Note: the PDK is modified. The flow below ran on IHP SG13G2 with a modified .lib file, in which the cells' delays, pin capacitances and power were randomly rescaled. The results are therefore not those of the original IHP SG13G2. The other PDK files (.lef, .gds, wire RC) are unchanged.

$ cat src/rtl/g2_sched_ctrl.sv
// g2_sched_ctrl: sequences one g2 accumulation run (a1/a2 pacing, event count, histogram readout)
// Ports:
//   clk, RST (async active-low)    clock and reset
//   start, frames                  run request and number of a1 events in the run
//   a1V, a2V, unitFV               buffer/window valid and processing-unit result valid
//   next                           one-cycle advance strobe to the a1/a2 buffers
//   g2Rst                          histogram readout control; a falling edge starts readout
//   g2V, g2R                       histogram word handshake, observed only
//   busy, done, evCnt              run status, completion pulse, events completed
module g2_sched_ctrl #(
    parameter int cycleBit = 1,
    parameter int addrBit  = 9,
    parameter int frameBit = 15
) (
    input  logic              clk,
    input  logic              RST,
    input  logic              start,
    input  logic [frameBit:0] frames,
    input  logic              a1V,
    input  logic              a2V,
    input  logic              unitFV,
    output logic              next,
    output logic              g2Rst,
    input  logic              g2V,
    input  logic              g2R,
    output logic              busy,
    output logic              done,
    output logic [frameBit:0] evCnt
);
    typedef enum logic [2:0] {IDLE, WAIT_DATA, ISSUE, WAIT_FV, FLUSH, READOUT, DONE} state_t;
    // last word index before the terminal count; wCnt keeps one extra bit so it never wraps
    localparam logic [addrBit+1:0] W_LAST = {1'b0, {(addrBit+1){1'b1}}};
    state_t              state;
    logic [cycleBit:0]   cyc;
    logic [addrBit+1:0]  wCnt;
    logic [frameBit:0]   frmReg;
    logic [frameBit:0]   ev_nxt;
    logic                fl;
    assign ev_nxt = evCnt + 1'b1;
    always_ff @(posedge clk or negedge RST) begin
        if (!RST) begin
            state  <= IDLE;
            next   <= 1'b0;
            g2Rst  <= 1'b1;
            busy   <= 1'b0;
            done   <= 1'b0;
            evCnt  <= '0;
            cyc    <= '0;
            wCnt   <= '0;
            frmReg <= '0;
            fl     <= 1'b0;
        end else begin
            case (state)
                IDLE: if (start) begin
                    frmReg <= frames;
                    evCnt  <= '0;
                    cyc    <= '0;
                    busy   <= 1'b1;
                    if (frames == '0) begin
                        state <= FLUSH;
                        g2Rst <= 1'b0;
                        fl    <= 1'b0;
                    end else begin
                        state <= WAIT_DATA;
                    end
                end
                WAIT_DATA: if (a1V && a2V && cyc == '0) begin
                    state <= ISSUE;
                    next  <= 1'b1;
                end
                ISSUE: begin
                    next  <= 1'b0;
                    cyc   <= cyc + 1'b1;
                    state <= WAIT_FV;
                end
                // a wrapped cycle counter marks the end of an event; otherwise the event continues unchecked
                WAIT_FV: if (unitFV) begin
                    if (cyc != '0) begin
                        state <= ISSUE;
                        next  <= 1'b1;
                    end else begin
                        evCnt <= ev_nxt;
                        if (ev_nxt == frmReg) begin
                            state <= FLUSH;
                            g2Rst <= 1'b0;
                            fl    <= 1'b0;
                        end else begin
                            state <= WAIT_DATA;
                        end
                    end
                end
                // g2Rst stays low for two cycles: fl marks the second one
                FLUSH: begin
                    fl <= 1'b1;
                    if (fl) begin
                        g2Rst <= 1'b1;
                        wCnt  <= '0;
                        state <= READOUT;
                    end
                end
                READOUT: if (g2V && g2R) begin
                    wCnt <= wCnt + 1'b1;
                    if (wCnt == W_LAST) begin
                        state <= DONE;
                        done  <= 1'b1;
                    end
                end
                DONE: begin
                    done  <= 1'b0;
                    busy  <= 1'b0;
                    state <= IDLE;
                end
                default: state <= IDLE;
            endcase
        end
    end
endmodule

$ cat config.mk
export PLATFORM = ihp-sg13g2
export DESIGN_NAME = g2_sched_ctrl
export DESIGN_NICKNAME = d
export VERILOG_FILES = /design/src/rtl/g2_sched_ctrl.sv
export SDC_FILE = /design/constraint.sdc
export NUM_CORES = 1
export LEC_CHECK = 0
export BUFFER_PORTS_ARGS = -buffer_cell sg13g2_buf_2
export CAP_MARGIN = 5
export CORE_MARGIN = 35
export CORE_UTILIZATION = 30
export DETAILED_ROUTE_END_ITERATION = 6
export LIB_FILES = /design/modified/sg13g2_stdcell_typ_1p20V_25C.lib
export PLACE_DENSITY_LB_ADDON = 0.3
export SLEW_MARGIN = 20
export SYNTH_ARGS = -nofsm -noshare
export SYNTH_HDL_FRONTEND = slang
export SYNTH_SLANG_ARGS = --single-unit
$ cat constraint.sdc
create_clock -name clk -period 2.13 [get_ports clk]
set_input_delay 0.3195 -clock clk [delete_from_list [all_inputs] [get_ports clk]]
set_output_delay 0.3195 -clock clk [all_outputs]
set_load 0.05 [all_outputs]
$ cat ihp-sg13g2_excerpts/config.mk
# Excerpt of ihp-sg13g2/config.mk
# A value set with ?= is a default, which the design's own settings replace.
export DONT_USE_CELLS += \
sg13g2_lgcp_1 \
sg13g2_sighold \
sg13g2_slgcp_1 \
sg13g2_dfrbp_2
export IO_PLACER_V ?= Metal2
export IO_PLACER_H ?= Metal3
export CORE_MARGIN ?= 17.5
export PLACE_DENSITY ?= 0.65
export MIN_ROUTING_LAYER    ?= Metal2
export MAX_ROUTING_LAYER    ?= Metal5
$ cat ihp-sg13g2_excerpts/tech.lef
# Excerpt of ihp-sg13g2/lef/sg13g2_tech.lef
LAYER Metal2
  TYPE ROUTING ;
  DIRECTION VERTICAL ;
  PITCH 0.48 ;
  WIDTH 0.20 ;
END Metal2
LAYER Metal3
  TYPE ROUTING ;
  DIRECTION HORIZONTAL ;
  PITCH 0.42 ;
  WIDTH 0.20 ;
END Metal3
LAYER Metal4
  TYPE ROUTING ;
  DIRECTION VERTICAL ;
  PITCH 0.48 ;
  WIDTH 0.20 ;
END Metal4
LAYER Metal5
  TYPE ROUTING ;
  DIRECTION HORIZONTAL ;
  PITCH 0.42 ;
  WIDTH 0.20 ;
END Metal5
# Excerpt of ihp-sg13g2/lef/sg13g2_stdcell.lef
SITE CoreSite
  CLASS CORE ;
  SIZE 0.48 BY 3.78 ;
END CoreSite
$ cat ihp-sg13g2_excerpts/setRC.tcl
# Excerpt of ihp-sg13g2/setRC.tcl
# kohm/um and pF/um, for estimates until the routed wires are extracted.
set_layer_rc -layer Metal2 -resistance 2.53519E-03 -capacitance 1.69121E-04
set_layer_rc -layer Metal3 -resistance 1.54329E-03 -capacitance 1.82832E-04
set_layer_rc -layer Metal4 -resistance 6.31424E-04 -capacitance 1.66454E-04
set_layer_rc -layer Metal5 -resistance 6.84051E-04 -capacitance 8.57431E-05
set_wire_rc -signal -resistance 2.07259E-03 -capacitance 1.73072E-04
set_wire_rc -clock -resistance 2.48603E-03 -capacitance 1.44812E-04
$ cat ihp-sg13g2_excerpts/modified/cells.lib
/* Modified .lib (not the original IHP SG13G2 values) */
/* An excerpt, not the whole library; the values are the modified ones that the flow read. It holds,
   for a selection of cell families, the type with the most total area after synthesis of the first
   run. It also covers part of the worst setup path after synthesis of the first run. Delay tables
   are given for some arcs of that path, cut to the rows and columns near its slews and loads. Where
   several tables fit an arc's edges, the slowest sets its delay; tables that set no delay on this
   path are left out. The other tables are samples, cut to their first index points. Everything else
   is left out. */
/* /design/modified/sg13g2_stdcell_typ_1p20V_25C.lib (modified) */
library (sg13g2_stdcell_typ_1p20V_25C) {
  delay_model : table_lookup;
  capacitive_load_unit (1,pf);
  leakage_power_unit : "1pW";
  time_unit : "1ns";
  voltage_unit : "1V";
  nom_voltage : 1.2;
  power_lut_template (POWER_7x7ds1) {
    variable_1 : input_transition_time;
    variable_2 : total_output_net_capacitance;
  }
  lu_table_template (TIMING_DELAY_7x7ds1) {
    variable_1 : input_net_transition;
    variable_2 : total_output_net_capacitance;
  }
  power_lut_template (passive_POWER_7x1ds1) {
    variable_1 : input_transition_time;
  }
  cell (sg13g2_a21o_1) {
    area : 12.7008;
    pin (X) {
      direction : "output";
      function : "((A1*A2)+B1)";
      max_capacitance : 0.3;
      timing () {
        related_pin : "A1";
        timing_sense : positive_unate;
        timing_type : combinational;
        when : "!B1";
        cell_rise (TIMING_DELAY_7x7ds1) {
          index_1 ("0.0186, 0.0966, 0.174");
          index_2 ("0.001, 0.0234");
          values ( \
            "0.104999, 0.196898", \
            "0.151636, 0.243697", \
            "0.184687, 0.278208" \
          );
        }
      }
    }
    pin (A1) {
      direction : "input";
      capacitance : 0.00244582;
      rise_capacitance : 0.00243898;
      fall_capacitance : 0.00245267;
    }
    pin (A2) {
      direction : "input";
      capacitance : 0.00252661;
      rise_capacitance : 0.00256625;
      fall_capacitance : 0.00248695;
    }
    pin (B1) {
      direction : "input";
      capacitance : 0.00236847;
      rise_capacitance : 0.00242636;
      fall_capacitance : 0.00231058;
    }
  }
  cell (sg13g2_a21oi_1) {
    area : 9.072;
    cell_leakage_power : 128.214;
    pin (Y) {
      direction : "output";
      function : "!((A1*A2)+B1)";
      max_capacitance : 0.3;
    }
    pin (A1) {
      direction : "input";
      capacitance : 0.00271253;
      rise_capacitance : 0.00268733;
      fall_capacitance : 0.00273773;
    }
    pin (A2) {
      direction : "input";
      capacitance : 0.00274454;
      rise_capacitance : 0.00278624;
      fall_capacitance : 0.00270284;
    }
    pin (B1) {
      direction : "input";
      capacitance : 0.00259046;
      rise_capacitance : 0.00265392;
      fall_capacitance : 0.00252701;
    }
  }
  cell (sg13g2_and4_1) {
    area : 14.5152;
    cell_leakage_power : 157.985;
    pin (X) {
      direction : "output";
      function : "(A*B*C*D)";
      max_capacitance : 0.3;
      timing () {
        related_pin : "A";
        timing_sense : positive_unate;
        timing_type : combinational;
        cell_rise (TIMING_DELAY_7x7ds1) {
          index_1 ("0.0186, 0.0966, 0.174, 0.3294");
          index_2 ("0.001, 0.0234");
          values ( \
            "0.141091, 0.243846", \
            "0.178386, 0.281992", \
            "0.208847, 0.31359", \
            "0.254835, 0.362075" \
          );
        }
      }
    }
    pin (A) {
      direction : "input";
      capacitance : 0.00227498;
      rise_capacitance : 0.00226214;
      fall_capacitance : 0.00228781;
    }
    pin (B) {
      direction : "input";
      capacitance : 0.00239596;
      rise_capacitance : 0.00242905;
      fall_capacitance : 0.00236286;
    }
    pin (C) {
      direction : "input";
      capacitance : 0.00239154;
      rise_capacitance : 0.00243357;
      fall_capacitance : 0.00234951;
    }
    pin (D) {
      direction : "input";
      capacitance : 0.00239918;
      rise_capacitance : 0.00245028;
      fall_capacitance : 0.00234808;
    }
  }
  cell (sg13g2_buf_1) {
    area : 7.2576;
    cell_leakage_power : 190.848;
    pin (X) {
      direction : "output";
      function : "A";
      max_capacitance : 0.3;
    }
    pin (A) {
      direction : "input";
      capacitance : 0.00248973;
      rise_capacitance : 0.002522;
      fall_capacitance : 0.00245746;
    }
  }
  cell (sg13g2_buf_8) {
    area : 23.5872;
    pin (X) {
      direction : "output";
      function : "A";
      max_capacitance : 2.4;
      timing () {
        related_pin : "A";
        timing_sense : positive_unate;
        timing_type : combinational;
        cell_rise (TIMING_DELAY_7x7ds1) {
          index_1 ("0.174, 0.3294, 0.6408");
          index_2 ("0.001, 0.1872");
          values ( \
            "0.108814, 0.178716", \
            "0.141536, 0.215544", \
            "0.186653, 0.269452" \
          );
        }
      }
    }
    pin (A) {
      direction : "input";
      capacitance : 0.00942236;
      rise_capacitance : 0.00957974;
      fall_capacitance : 0.00926499;
    }
  }
  cell (sg13g2_dfrbpq_1) {
    area : 48.9888;
    cell_leakage_power : 1046.56;
    pin (Q) {
      direction : "output";
      function : "IQ";
      max_capacitance : 0.3;
      timing () {
        related_pin : "CLK";
        timing_sense : non_unate;
        timing_type : rising_edge;
        cell_rise (TIMING_DELAY_7x7ds1) {
          index_1 ("0.0186, 0.0966, 0.174");
          index_2 ("0.039, 0.0648");
          values ( \
            "0.28871, 0.367049", \
            "0.330416, 0.408364", \
            "0.358251, 0.436187" \
          );
        }
      }
    }
    pin (CLK) {
      direction : "input";
      capacitance : 0.0026312;
      rise_capacitance : 0.00282088;
      fall_capacitance : 0.00240989;
      internal_power () {
        rise_power (passive_POWER_7x1ds1) {
          index_1 ("0.0186, 0.0966, 0.174");
          values ( \
            "0.00927931, 0.00895482, 0.008977" \
          );
        }
      }
    }
    pin (D) {
      direction : "input";
      capacitance : 0.00134864;
      rise_capacitance : 0.00133905;
      fall_capacitance : 0.00135823;
    }
    pin (RESET_B) {
      direction : "input";
      capacitance : 0.00483233;
      rise_capacitance : 0.00484176;
      fall_capacitance : 0.00482446;
    }
    ff (IQ,IQN) {
      clear : "RESET_B'";
      clocked_on : "CLK";
      next_state : "D";
    }
  }
  cell (sg13g2_inv_1) {
    area : 5.4432;
    cell_leakage_power : 78.124;
    pin (Y) {
      direction : "output";
      function : "!(A)";
      max_capacitance : 0.3;
      timing () {
        related_pin : "A";
        timing_sense : negative_unate;
        timing_type : combinational;
        cell_rise (TIMING_DELAY_7x7ds1) {
          index_1 ("0.0186, 0.0966, 0.174");
          index_2 ("0.001, 0.0234");
          values ( \
            "0.0222099, 0.0916887", \
            "0.0430201, 0.137569", \
            "0.053416, 0.173912" \
          );
        }
      }
    }
    pin (A) {
      direction : "input";
      capacitance : 0.00309685;
      rise_capacitance : 0.00315274;
      fall_capacitance : 0.00304097;
    }
  }
  cell (sg13g2_mux2_1) {
    area : 18.144;
    cell_leakage_power : 416.313;
    pin (X) {
      direction : "output";
      function : "(!S*A0)+(S*A1)";
      max_capacitance : 0.3;
      timing () {
        related_pin : "A0";
        timing_sense : positive_unate;
        timing_type : combinational;
        cell_rise (TIMING_DELAY_7x7ds1) {
          index_1 ("0.0186, 0.0966, 0.174");
          index_2 ("0.001, 0.0234");
          values ( \
            "0.100314, 0.189982", \
            "0.145406, 0.235497", \
            "0.176091, 0.267316" \
          );
        }
      }
      internal_power () {
        related_pin : "S";
        rise_power (POWER_7x7ds1) {
          index_1 ("0.0186, 0.0966, 0.174");
          index_2 ("0.001, 0.0234");
          values ( \
            "0.0056276, 0.00586357", \
            "0.00557097, 0.00579497", \
            "0.00555162, 0.00573173" \
          );
        }
      }
    }
    pin (A0) {
      direction : "input";
      capacitance : 0.00247469;
      rise_capacitance : 0.00251248;
      fall_capacitance : 0.00243689;
    }
    pin (A1) {
      direction : "input";
      capacitance : 0.0025673;
      rise_capacitance : 0.00260494;
      fall_capacitance : 0.00252966;
    }
    pin (S) {
      direction : "input";
      capacitance : 0.00449478;
      rise_capacitance : 0.00453597;
      fall_capacitance : 0.00445359;
    }
  }
  cell (sg13g2_nand2_1) {
    area : 7.2576;
    cell_leakage_power : 82.8705;
    pin (Y) {
      direction : "output";
      function : "!(A*B)";
      max_capacitance : 0.3;
    }
    pin (A) {
      direction : "input";
      capacitance : 0.00300137;
      rise_capacitance : 0.00304475;
      fall_capacitance : 0.00295799;
    }
    pin (B) {
      direction : "input";
      capacitance : 0.00309724;
      rise_capacitance : 0.00321987;
      fall_capacitance : 0.00297461;
    }
  }
  cell (sg13g2_nand4_1) {
    area : 10.8864;
    pin (Y) {
      direction : "output";
      function : "!(A*B*C*D)";
      max_capacitance : 0.3;
      timing () {
        related_pin : "A";
        timing_sense : negative_unate;
        timing_type : combinational;
        cell_fall (TIMING_DELAY_7x7ds1) {
          index_1 ("0.0186, 0.0966");
          index_2 ("0.001, 0.0234");
          values ( \
            "0.0439995, 0.181882", \
            "0.0641285, 0.207516" \
          );
        }
      }
    }
    pin (A) {
      direction : "input";
      capacitance : 0.00298587;
      rise_capacitance : 0.00301857;
      fall_capacitance : 0.00295316;
    }
    pin (B) {
      direction : "input";
      capacitance : 0.00313075;
      rise_capacitance : 0.00323126;
      fall_capacitance : 0.00303024;
    }
    pin (C) {
      direction : "input";
      capacitance : 0.00315023;
      rise_capacitance : 0.00326396;
      fall_capacitance : 0.00303651;
    }
    pin (D) {
      direction : "input";
      capacitance : 0.00311931;
      rise_capacitance : 0.00324612;
      fall_capacitance : 0.00299252;
    }
  }
  cell (sg13g2_nor2_1) {
    area : 7.2576;
    cell_leakage_power : 83.7527;
    pin (Y) {
      direction : "output";
      function : "!(A+B)";
      max_capacitance : 0.3;
    }
    pin (A) {
      direction : "input";
      capacitance : 0.00276702;
      rise_capacitance : 0.00274108;
      fall_capacitance : 0.00279295;
    }
    pin (B) {
      direction : "input";
      capacitance : 0.00265634;
      rise_capacitance : 0.00272342;
      fall_capacitance : 0.00258926;
    }
  }
  cell (sg13g2_nor4_2) {
    area : 21.7728;
    pin (Y) {
      direction : "output";
      function : "!(A+B+C+D)";
      max_capacitance : 0.6;
      timing () {
        related_pin : "D";
        timing_sense : negative_unate;
        timing_type : combinational;
        cell_rise (TIMING_DELAY_7x7ds1) {
          index_1 ("0.0966, 0.174, 0.3294");
          index_2 ("0.001, 0.0468");
          values ( \
            "0.115094, 0.486156", \
            "0.138865, 0.522472", \
            "0.172114, 0.599019" \
          );
        }
      }
    }
    pin (A) {
      direction : "input";
      capacitance : 0.00524058;
      rise_capacitance : 0.00518004;
      fall_capacitance : 0.00530111;
    }
    pin (B) {
      direction : "input";
      capacitance : 0.00520262;
      rise_capacitance : 0.00518683;
      fall_capacitance : 0.00521839;
    }
    pin (C) {
      direction : "input";
      capacitance : 0.00516157;
      rise_capacitance : 0.00518714;
      fall_capacitance : 0.00513601;
    }
    pin (D) {
      direction : "input";
      capacitance : 0.00503591;
      rise_capacitance : 0.005204;
      fall_capacitance : 0.00486783;
    }
  }
  cell (sg13g2_o21ai_1) {
    area : 9.072;
    cell_leakage_power : 255.813;
    pin (Y) {
      direction : "output";
      function : "!((A1+A2)*B1)";
      max_capacitance : 0.3;
      timing () {
        related_pin : "A1";
        timing_sense : negative_unate;
        timing_type : combinational;
        cell_rise (TIMING_DELAY_7x7ds1) {
          index_1 ("0.0186, 0.0966, 0.174");
          index_2 ("0.001, 0.0234");
          values ( \
            "0.0755309, 0.252699", \
            "0.107744, 0.289316", \
            "0.128689, 0.320654" \
          );
        }
      }
      internal_power () {
        related_pin : "B1";
        rise_power (POWER_7x7ds1) {
          index_1 ("0.0186, 0.0966");
          index_2 ("0.001, 0.0234");
          values ( \
            "0.00103568, 0.00134975", \
            "0.000941892, 0.00120541" \
          );
        }
      }
    }
    pin (A1) {
      direction : "input";
      capacitance : 0.0032704;
      rise_capacitance : 0.00336025;
      fall_capacitance : 0.00318055;
    }
    pin (A2) {
      direction : "input";
      capacitance : 0.00324038;
      rise_capacitance : 0.00342171;
      fall_capacitance : 0.00305905;
    }
    pin (B1) {
      direction : "input";
      capacitance : 0.00311334;
      rise_capacitance : 0.00320063;
      fall_capacitance : 0.00302605;
    }
  }
  cell (sg13g2_or2_1) {
    area : 9.072;
    cell_leakage_power : 230.939;
    pin (X) {
      direction : "output";
      function : "(A+B)";
      max_capacitance : 0.3;
      timing () {
        related_pin : "A";
        timing_sense : positive_unate;
        timing_type : combinational;
        cell_rise (TIMING_DELAY_7x7ds1) {
          index_1 ("0.0186, 0.0966");
          index_2 ("0.001, 0.0234, 0.039");
          values ( \
            "0.0518574, 0.112554, 0.152512", \
            "0.086048, 0.147226, 0.187233" \
          );
        }
      }
    }
    pin (A) {
      direction : "input";
      capacitance : 0.00207375;
      rise_capacitance : 0.00206581;
      fall_capacitance : 0.00208168;
    }
    pin (B) {
      direction : "input";
      capacitance : 0.00192958;
      rise_capacitance : 0.00197313;
      fall_capacitance : 0.00188603;
    }
  }
  cell (sg13g2_xnor2_1) {
    area : 14.5152;
    pin (Y) {
      direction : "output";
      function : "!(A^B)";
      max_capacitance : 0.3;
      timing () {
        related_pin : "A";
        timing_sense : positive_unate;
        timing_type : combinational;
        when : "B";
        cell_rise (TIMING_DELAY_7x7ds1) {
          index_1 ("0.0186, 0.0966, 0.174");
          index_2 ("0.001, 0.0234");
          values ( \
            "0.09699, 0.187401", \
            "0.1382, 0.229921", \
            "0.16639, 0.259588" \
          );
        }
      }
    }
    pin (A) {
      direction : "input";
      capacitance : 0.00404769;
      rise_capacitance : 0.00407159;
      fall_capacitance : 0.00402379;
    }
    pin (B) {
      direction : "input";
      capacitance : 0.00366358;
      rise_capacitance : 0.00367892;
      fall_capacitance : 0.00364825;
    }
  }
  cell (sg13g2_xor2_1) {
    area : 14.5152;
    cell_leakage_power : 267.985;
    pin (X) {
      direction : "output";
      function : "(A^B)";
      max_capacitance : 0.3;
    }
    pin (A) {
      direction : "input";
      capacitance : 0.00413659;
      rise_capacitance : 0.00418583;
      fall_capacitance : 0.00408735;
    }
    pin (B) {
      direction : "input";
      capacitance : 0.00369764;
      rise_capacitance : 0.00375607;
      fall_capacitance : 0.0036392;
    }
  }
}
Results with the modified .lib:
## After elaboration in Yosys (flattened, before gate mapping)

Index checks and enable logic that the tools add are counted.

- Reductions and logical operators: 24
- Magnitude comparators: 0
- Bitwise operators: 0
- Div/mod/pow operators: 0
- $mul: 0
- Eq/ne operators: 18
- Shift-type cells: 0
- Multiplexer cells: 36
- Add/subtract/negate cells: 3

Operators with widths:

| kind | number |
|---|---|
| $mux 16 | 3 |
| $pmux 16 s2 | 1 |
| $mux 3 | 9 |
| $mux 11 | 2 |
| $pmux 11 s2 | 1 |
| $ne 2x2->1 const B | 10 |
| $pmux 3 s6 | 1 |
| $add 16x1->16 const B | 1 |
| $eq 16x16->1 | 1 |
| $logic_not 16->1 | 1 |
| $mux 1 | 12 |
| $reduce_and 6->1 | 2 |
| $reduce_bool 2->1 | 6 |
| $add 11x1->11 const B | 1 |
| $eq 11x10->1 const B | 1 |
| $eq 3x3->1 const B | 3 |
| $pmux 1 s3 | 3 |
| $reduce_and 4->1 | 2 |
| $reduce_and 7->1 | 1 |
| $eq 3x2->1 const B | 2 |
| $reduce_and 2->1 | 3 |
| $reduce_and 3->1 | 2 |
| $reduce_bool 3->1 | 2 |
| $pmux 1 s2 | 2 |
| 7 further kinds | 9 |

- Word-level logic and storage cells: 91
- Output and inout port bits: 20
- Latch bits: 0
- RAM bits: 0
- Bits in registers: 53
- Memories kept: 0
- ROM bits: 0
- Input port bits: 24

## Logic depth before layout (Yosys ltp)

Gate-level depths: netlist of the first run.

- Word-level depth: 6
- Depth in mapped cells: 7
- Gate-level depth less buffers: 6

## Worst setup path after synthesis of the first run

No wires, ideal clock.

- Path type: register to register
- From: register evCnt[5]
- To: register state[2]
- Data arrival time: 1.606 ns
- Path slack: 0.394 ns
- Cell stages (with the launch flop): 8
- Clock period less this slack: 1.736 ns
- Path through: dfrbpq_1 buf_8 nand4_1 nor4_2 and2_2 xnor2_1 and4_1 a21o_1

- Cells in the longest elaborated chain, start to end: 6

Ends and longest elaborated chain:

| element | RTL line | source |
|---|---|---|
| start, declared | 28 | `output logic [frameBit:0] evCnt` |
| start signal, assigned | 82 | `evCnt <= ev_nxt;` |
| $add 16x1->16 | 39 | `assign ev_nxt = evCnt + 1'b1;` |
| $eq 16x16->1 | 83 | `if (ev_nxt == frmReg) begin` |
| $mux 3 | 83 |  |
| $mux 3 | 78 | `if (cyc != '0) begin` |
| $mux 3 | 77 | `WAIT_FV: if (unitFV) begin` |
| $pmux 3 s6 | 53 | `case (state)` |
| end signal, assigned | 79 | `state <= ISSUE;` |
| end signal, assigned | 84 | `state <= FLUSH;` |
| end signal, assigned | 88 | `state <= WAIT_DATA;` |
| end, declared | 33 | `state_t state;` |

No other way between the ends. The select of a mux whose other input is x is not followed.
A chain may end at the register's enable or synchronous reset.

## Worst setup path after layout of the first run

- From: register evCnt[2]
- To: register state[2]

The elaborated chain is that of the path after synthesis.

## Use of the excerpt's cells after synthesis of the first run

Instances and area:

| cell type | number | total area (um2) |
|---|---|---|
| dfrbpq_1 | 53 | 2596.4 |
| o21ai_1 | 40 | 362.9 |
| mux2_1 | 19 | 344.7 |
| nand2_1 | 32 | 232.2 |
| nor2_1 | 32 | 232.2 |
| xor2_1 | 13 | 188.7 |
| a21oi_1 | 18 | 163.3 |
| xnor2_1 | 11 | 159.7 |
| nand4_1 | 13 | 141.5 |
| inv_1 | 16 | 87.1 |
| and4_1 | 4 | 58.1 |
| buf_1 | 8 | 58.1 |
| a21o_1 | 4 | 50.8 |
| nor4_2 | 2 | 43.5 |
| or2_1 | 4 | 36.3 |
| buf_8 | 1 | 23.6 |
| types not in the excerpt (15) | 84 | 865.3 |
| total | 354 | 5644.4 |

## Cell delays on the worst setup path before layout of the first run

No wires, ideal clock.

- Path type: register to register
- Launch clock arrival: 0.0000 ns

Arcs:

| cell type | timing arc | edge in and out | slew at the input (ns) | output load (pF) | cell delay (ns) | output arrival (ns) |
|---|---|---|---|---|---|---|
| dfrbpq_1 | CLK to Q | rise to rise | 0.0000 | 0.0596 | 0.3413 | 0.3413 |
| buf_8 | A to X | rise to rise | 0.2704 | 0.0299 | 0.1404 | 0.4817 |
| nand4_1 | A to Y | rise to fall | 0.0365 | 0.0163 | 0.1438 | 0.6255 |
| nor4_2 | D to Y | fall to rise | 0.1857 | 0.0142 | 0.2531 | 0.8786 |
| and2_2 | B to X | rise to rise | 0.2600 | 0.0128 | 0.2310 | 1.1096 |
| xnor2_1 | A to Y | rise to rise | 0.0673 | 0.0053 | 0.1402 | 1.2498 |
| and4_1 | A to X | rise to rise | 0.1176 | 0.0078 | 0.2180 | 1.4678 |
| a21o_1 | A1 to X | rise to rise | 0.0722 | 0.0013 | 0.1384 | 1.6062 |

- Data arrival time: 1.6062 ns
- Data required time: 1.9999 ns
- Path slack: 0.3937 ns

Results with the modified .lib:
==> results.toml, run 1 <==
[synthesis]
ys_seq_area_frac = 0.460
netlist_area_sq_um = 5640
syn_nets = 378
ys_seq_elements = 53
synth_cell_type_count = 31
synth_warnings = 1
avgSynthCellArea_sq_um = 15.9
synth_cells = 354
synth-main-ff-cell = "dfrbpq_1"

[floorplan]
fp.dieArea_sq_um = 42900
die_h_microns = 207
pin_count = 44
row_count = 35
initial_core_util = 0.312
die_x_microns = 207
nWellTaps = 0
coreArea_sq_um = 18100

[route]
routed_via_density = 6.42
vias = 2734
detail_route.wl_per_cell_microns = 27.3
drtPass1Iterations = 4
drt_iter0_drc = 70
drtAntennaViolNets = 0
drc_errors = 0
totalWireLength_mm = 11.6

[sta]
max_freq_ghz = 0.532
finClkSkew_ps = 7.37
period_minus_slack_ps = 1880
setup_viol = 0
grt_setup_unrepaired = "no"
timing.slew.headroom = 0.845
slew_viol_final = 0
hold_viol = 0
drv_fanout = 0
tns_ps = 0
period_share = 0.883
worstMarginPinSlew_ps = 389

[placed_design]
dp_hpwl_mm = 9.46
gp_congestion = 0.511
io_buffer_count = 43

[job]
drv_cap = 0

[cells_and_area]
final_common_cell = "dfrbpq_1"
diodes = 0
final_cell_mix = "dfrbpq_1, buf_2, o21ai_1, nand2_1, nor2_1"
final_util = 0.348
nets = 449
drive_above_1_share = 0.143
fillers = 1193
area_delta_synth_final_pct = 11.6

[grt]
gr-total-overflow = 0
grt_usage = 0.0367
antenna_found_initial = 0
grt_max_degree = 9
grt_pass1_vias = 2798
grt_pass1_wl_mm = 18.0

[clock_tree]
numCtsBuffers = 9
path_clk_slew_ps = 50
cts.sinks = 53
htree_levels = 3
clk_path_buf_depth = 2
cts_resized = 0
cts_setup_buffers = 0
cts-root-buf = "buf_4"
cts_hold_buf = 0
cts_tree = "built"
clk_latency_ps = 220

[hold_path]
min_path_type = "reg2reg"

[critical_path]
critPathLaunchType = "register"
crit_required_ps = 2220
endpoint_kind = "register"
rrSetupSlack_ps = 250
crit_arrival_ps = 1970
cp_num_buf_inv = 0
path_delay_family = "simple AND/OR/NAND/NOR gates"
critical-path-max-stage-delay_ps = 390
critPathMaxFanout = 8
cp_cell_sequence = "nand3_1, nor4_2, and2_2, xnor2_1, and4_1, a21o_1"
critical_path_class = "reg2reg"
slowest_stage = "nor4_2"

[power_and_ir_drop]
p_leak_nw = 844
ir_drop_mv = 5.03
pwr_density_cell_nw_per_um2 = 400

[outcome]
status = "finished clean"
==> tightest hold or removal path, cell delays in order, from the launching register on <==
cell,delay (ps)
dfrbpq_1,210
nand2_1,30
o21ai_1,50
==> synthesized netlist by cell type, types with 4 or more instances <==
library cell  count  area [sq um]
nand2_1          32           232
mux2_1           19           345
a221oi_1          6          87.1
xnor2_1          11           160
dfrbpq_1         53          2600
nand3b_1          4          50.8
a21oi_1          18           163
inv_1            16          87.1
a22oi_1           5          54.2
or2_1             4          36.3
nor3_1           10          90.7
nor4_1            6          65.3
and3_1            4          50.8
buf_1             8          58.1
nand4_1          13           142
o21ai_1          40           363
a21o_1            4          50.8
and2_1            6          54.4
nor2_1           32           232
nor2b_1           8          72.6
xor2_1           13           189
and4_1            4          58.1
nand2b_1         11          99.8
nand3_1          18           163
==> where the power goes <==
part | internal, W | total, W | switching (W)
clock network | 0.000106 | 0.000327 | 0.000220
registers | 0.00137 | 0.00149 | 0.000117
logic | 0.000274 | 0.000704 | 0.000431
total | 0.00175 | 0.00252 | 0.000768
==> routing by layer <==
layer	part of all wire	global-route usage	wire, microns	vias up
Metal1	-	-	-	1439
Metal2	0.48	0.0803	5640	1273
Metal3	0.51	0.0675	5880	22
Metal4	0.0098	0	114	0
Metal5	0	0	0	-
==> registers in the layout, indices dropped and copies added (netlist names) <==
register and flops:
cyc 2, next 1, state 3, busy 1
frmReg 16, evCnt 16, wCnt 11, done 1
g2Rst 1, fl 1
==> cell families after synthesis <==
logic type | after synthesis | share of synthesized area
simple gates | 157 | 0.253
compound gates | 73 | 0.127
flops | 53 | 0.460
buf+inv | 27 | 0.0331
xor+xnor | 24 | 0.0617
mux | 20 | 0.0646
==> worst paths after layout <==
check,from,end,cells past startpoint
worst max-delay path,evCnt[2]$_DFFE_PN0P_,state[2]$_DFFE_PN0P_,6
worst min-delay path,busy$_DFFE_PN0P_,busy$_DFFE_PN0P_,2
worst max register to register,evCnt[2]$_DFFE_PN0P_,state[2]$_DFFE_PN0P_,6
worst min register to register,busy$_DFFE_PN0P_,busy$_DFFE_PN0P_,2
max in group asynchronous,RST,state[0]$_DFFE_PN0P_,4
min in group asynchronous,RST,frmReg[14]$_DFFE_PN0P_,1
==> cell type report <==
class | count | area [sq um] | share of cell area
Multi-Input combinational cell | 274 | 2860 | 0.454
Sequential cell | 53 | 2600 | 0.412
Timing Repair Buffer | 71 | 597 | 0.0948
Clock buffer | 12 | 158 | 0.0251
Inverter | 16 | 87.1 | 0.0138
==> metrics by stage <==
stage | area [sq um] | cells | setup WS [ps] | total power [W] | hold slack, ps
after floorplan | 5640 | 354 | 394 | 0.00199 | 291
after global placement | 6140 | 414 | 343 | 0.00221 | 305
after detailed placement | 6140 | 414 | 267 | 0.00222 | 315
after CTS | 6300 | 426 | 250 | 0.00255 | 306
after global routing | 6300 | 426 | 67.4 | 0.00268 | 303
final | 6300 | 426 | 250 | 0.00252 | 324
No activity file was read; power rests on OpenSTA's default activity.
==> run 2, diff against run 1 <==
--- a/config.mk
+++ b/config.mk
@@ -5,6 +5,7 @@
 export SDC_FILE = /design/constraint.sdc
 export NUM_CORES = 1
 export LEC_CHECK = 0
+export ABC_AREA = 1
 export BUFFER_PORTS_ARGS = -buffer_cell sg13g2_buf_2
 export CAP_MARGIN = 5
 export CORE_MARGIN = 35
Results with the modified .lib:
==> run 2 against run 1 <==
Against the previous run: hold slack got worse by 23 ps; register-to-register slack got worse by 20 ps; combinational power increased by 27%; global-route usage about the same; routed wire length decreased by 4.4%; die area decreased by 4.6%; synthesized cell count increased by 2.8%; via count decreased by 8.2%; count of clock-buffer cells in the layout unchanged; non-clock buffer count decreased by 14; synthesized area decreased by 6.9%; critical endpoint unchanged.
==> results.toml, run 2 <==
[grt]
grt_max_degree = 9
grt_pass1_vias = 2589
grt_usage = 0.0367
gr-total-overflow = 0
grt_pass1_wl_mm = 17.3
antenna_found_initial = 0

[hold_path]
min_from = "g2Rst$_DFFE_PN1P_"
min_path_type = "reg2reg"

[power_and_ir_drop]
p_int_w = 0.00192
p_leak_nw = 788
p_switching_w = 0.000966
power_frac_seq = 0.575
comb_power_share = 0.310
ir_drop_mv = 7.44
pwr_density_cell_nw_per_um2 = 492
p_clk_frac = 0.115
switching_share = 0.334

[synthesis]
syn_nets = 388
netlist_area_sq_um = 5260
yosysTopAreaCellShare = 0.494
synth_warnings = 1
ys_seq_elements = 53
yosys-top-cells-area = "dfrbpq_1, nand2_1, inv_1, mux2_1, nand3_1"
yosysTopAreaCell = "dfrbpq_1"
avgSynthCellArea_sq_um = 14.4
ys_seq_area_frac = 0.494
ys_top_cells_by_count = "nand2_1, inv_1, dfrbpq_1"
synth_cell_type_count = 22
synth-main-ff-cell = "dfrbpq_1"
synth.most_common_cell = "nand2_1"
synth_cells = 364

[critical_path]
rr_startpoint = "evCnt[0]$_DFFE_PN0P_"
endpoint_kind = "register"
crit_start = "evCnt[0]$_DFFE_PN0P_"
critPathMaxFanout = 7
critical_path_class = "reg2reg"
crit_arrival_ps = 2000
slowest_stage = "dfrbpq_1"
critical-path-max-stage-delay_ps = 280
cp_cell_sequence = "nand4_1, inv_1, nand4_1, inv_1, nand4_1, inv_1, nand4_1, inv_1, nand2_1, nand2_1, xnor2_1, nand4_1, nand2b_1, nand2_1, nand2b_1, inv_1"
crit_required_ps = 2220
critPathLaunchType = "register"

[placed_design]
gp_congestion = 0.510
dp_hpwl_mm = 9.00
io_buffer_count = 43
placed_area_sq_um = 5710
place_inst = 415

[clock_tree]
cts.sinks = 53
htree_levels = 3
cts_tree = "built"
cts_resized = 0
cts_hold_buf = 0
cts_setup_buffers = 0
numCtsBuffers = 9
clk_path_buf_depth = 2
clk_latency_ps = 220
cts-root-buf = "buf_4"
path_clk_slew_ps = 50

[sta]
period_share = 0.894
period_minus_slack_ps = 1900
fin_hold_ws_ps = 302
tns_ps = 0
drv_fanout = 0
timing.slew.headroom = 0.781
grt_setup_unrepaired = "no"
finClkSkew_ps = 7.90
slew_viol_final = 0
setup_viol = 0
max_freq_ghz = 0.525
worstMarginPinSlew_ps = 548
hold_viol = 0

[cells_and_area]
area_delta_synth_final_pct = 11.7
fin_cells = 428
drive_above_1_share = 0.136
final_area_sq_um = 5870
reg_top3 = "evCnt (16), frmReg (16), wCnt (11)"
nets = 451
diodes = 0
final_cell_mix = "nand2_1, inv_1, dfrbpq_1, buf_2, nand3_1"
final_common_cell = "nand2_1"
final_util = 0.346

[outcome]
status = "finished clean"

[floorplan]
coreArea_sq_um = 17000
pin_count = 44
die_h_microns = 202
row_count = 34
die_x_microns = 202
fp.dieArea_sq_um = 41000
initial_core_util = 0.310
nWellTaps = 0

[route]
drt_iter0_drc = 107
drc_errors = 0
drtPass1Iterations = 4
routed_via_density = 5.86
totalWireLength_mm = 11.1
vias = 2510
wl_metal4_microns = 164
wl_metal2_mm = 5.90
drtAntennaViolNets = 0
detailroute.wirelength.metal3_mm = 5.06
detail_route.wl_per_cell_microns = 26.0

[job]
drv_cap = 0
[run 2: cells by family after synthesis]
family / Yosys count / synth area share
flops: 53 / 0.494
compound gates: 40 / 0.0718
simple gates: 182 / 0.291
mux: 16 / 0.0552
xor+xnor: 6 / 0.0166
buf+inv: 67 / 0.0718
[run 2: path summary, 6_finish.rpt]
kind / depth (start not counted) / to / slack, ps
setup / recovery: 16 / state[2]$_DFFE_PN0P_ / 230
hold / removal: 2 / g2Rst$_DFFE_PN1P_ / 300
setup reg to reg: 16 / state[2]$_DFFE_PN0P_ / 230
hold reg to reg: 2 / g2Rst$_DFFE_PN1P_ / 300
max in group asynchronous: 4 / evCnt[4]$_DFFE_PN0P_ / 1220
min in group asynchronous: 1 / cyc[1]$_DFFE_PN0P_ / 330
[run 2: final cells by class]
| class | count | area [sq um] |
|---|---|---|
| clock buffer | 12 | 158 |
| fill | 1149 | 11100 |
| inverter | 62 | 341 |
| multi-input combinational | 244 | 2280 |
| sequential | 53 | 2600 |
| timing repair buffer | 57 | 494 |
[run 2: critical path, delay by kind of cell, from the launching register on]
family	cells	cell delay, ps
AND/OR/NAND/NOR	10	1010
flip-flops	1	280
XOR/XNOR	1	110
buffers and inverters	5	360
[run 2: through the flow]
stage / total power, W / setup slack (ps)
floorplan: 0.00231 / 328
global placement: 0.00258 / 254
detailed placement: 0.00259 / 187
CTS: 0.00293 / 179
global route: 0.00311 / 0.525
finish: 0.00289 / 226
[run 2: power groups by stage]
stage | combinational, W | clock, W | sequential, W
after floorplan | 0.000607 | 0 | 0.00171
final | 0.000896 | 0.000332 | 0.00166
after global placement | 0.000903 | 0 | 0.00168
after CTS | 0.000912 | 0.000349 | 0.00167
after global routing | 0.00103 | 0.000389 | 0.00169
after detailed placement | 0.000909 | 0 | 0.00168
[run 2: routing by layer]
metal / GRT usage / vias to the layer above / share of wire
Metal5: 0 / - / 0
Metal4: 0 / 0 / 0.015
Metal3: 0.0626 / 43 / 0.46
Metal2: 0.0865 / 1113 / 0.53
Metal1: - / 1354 / -
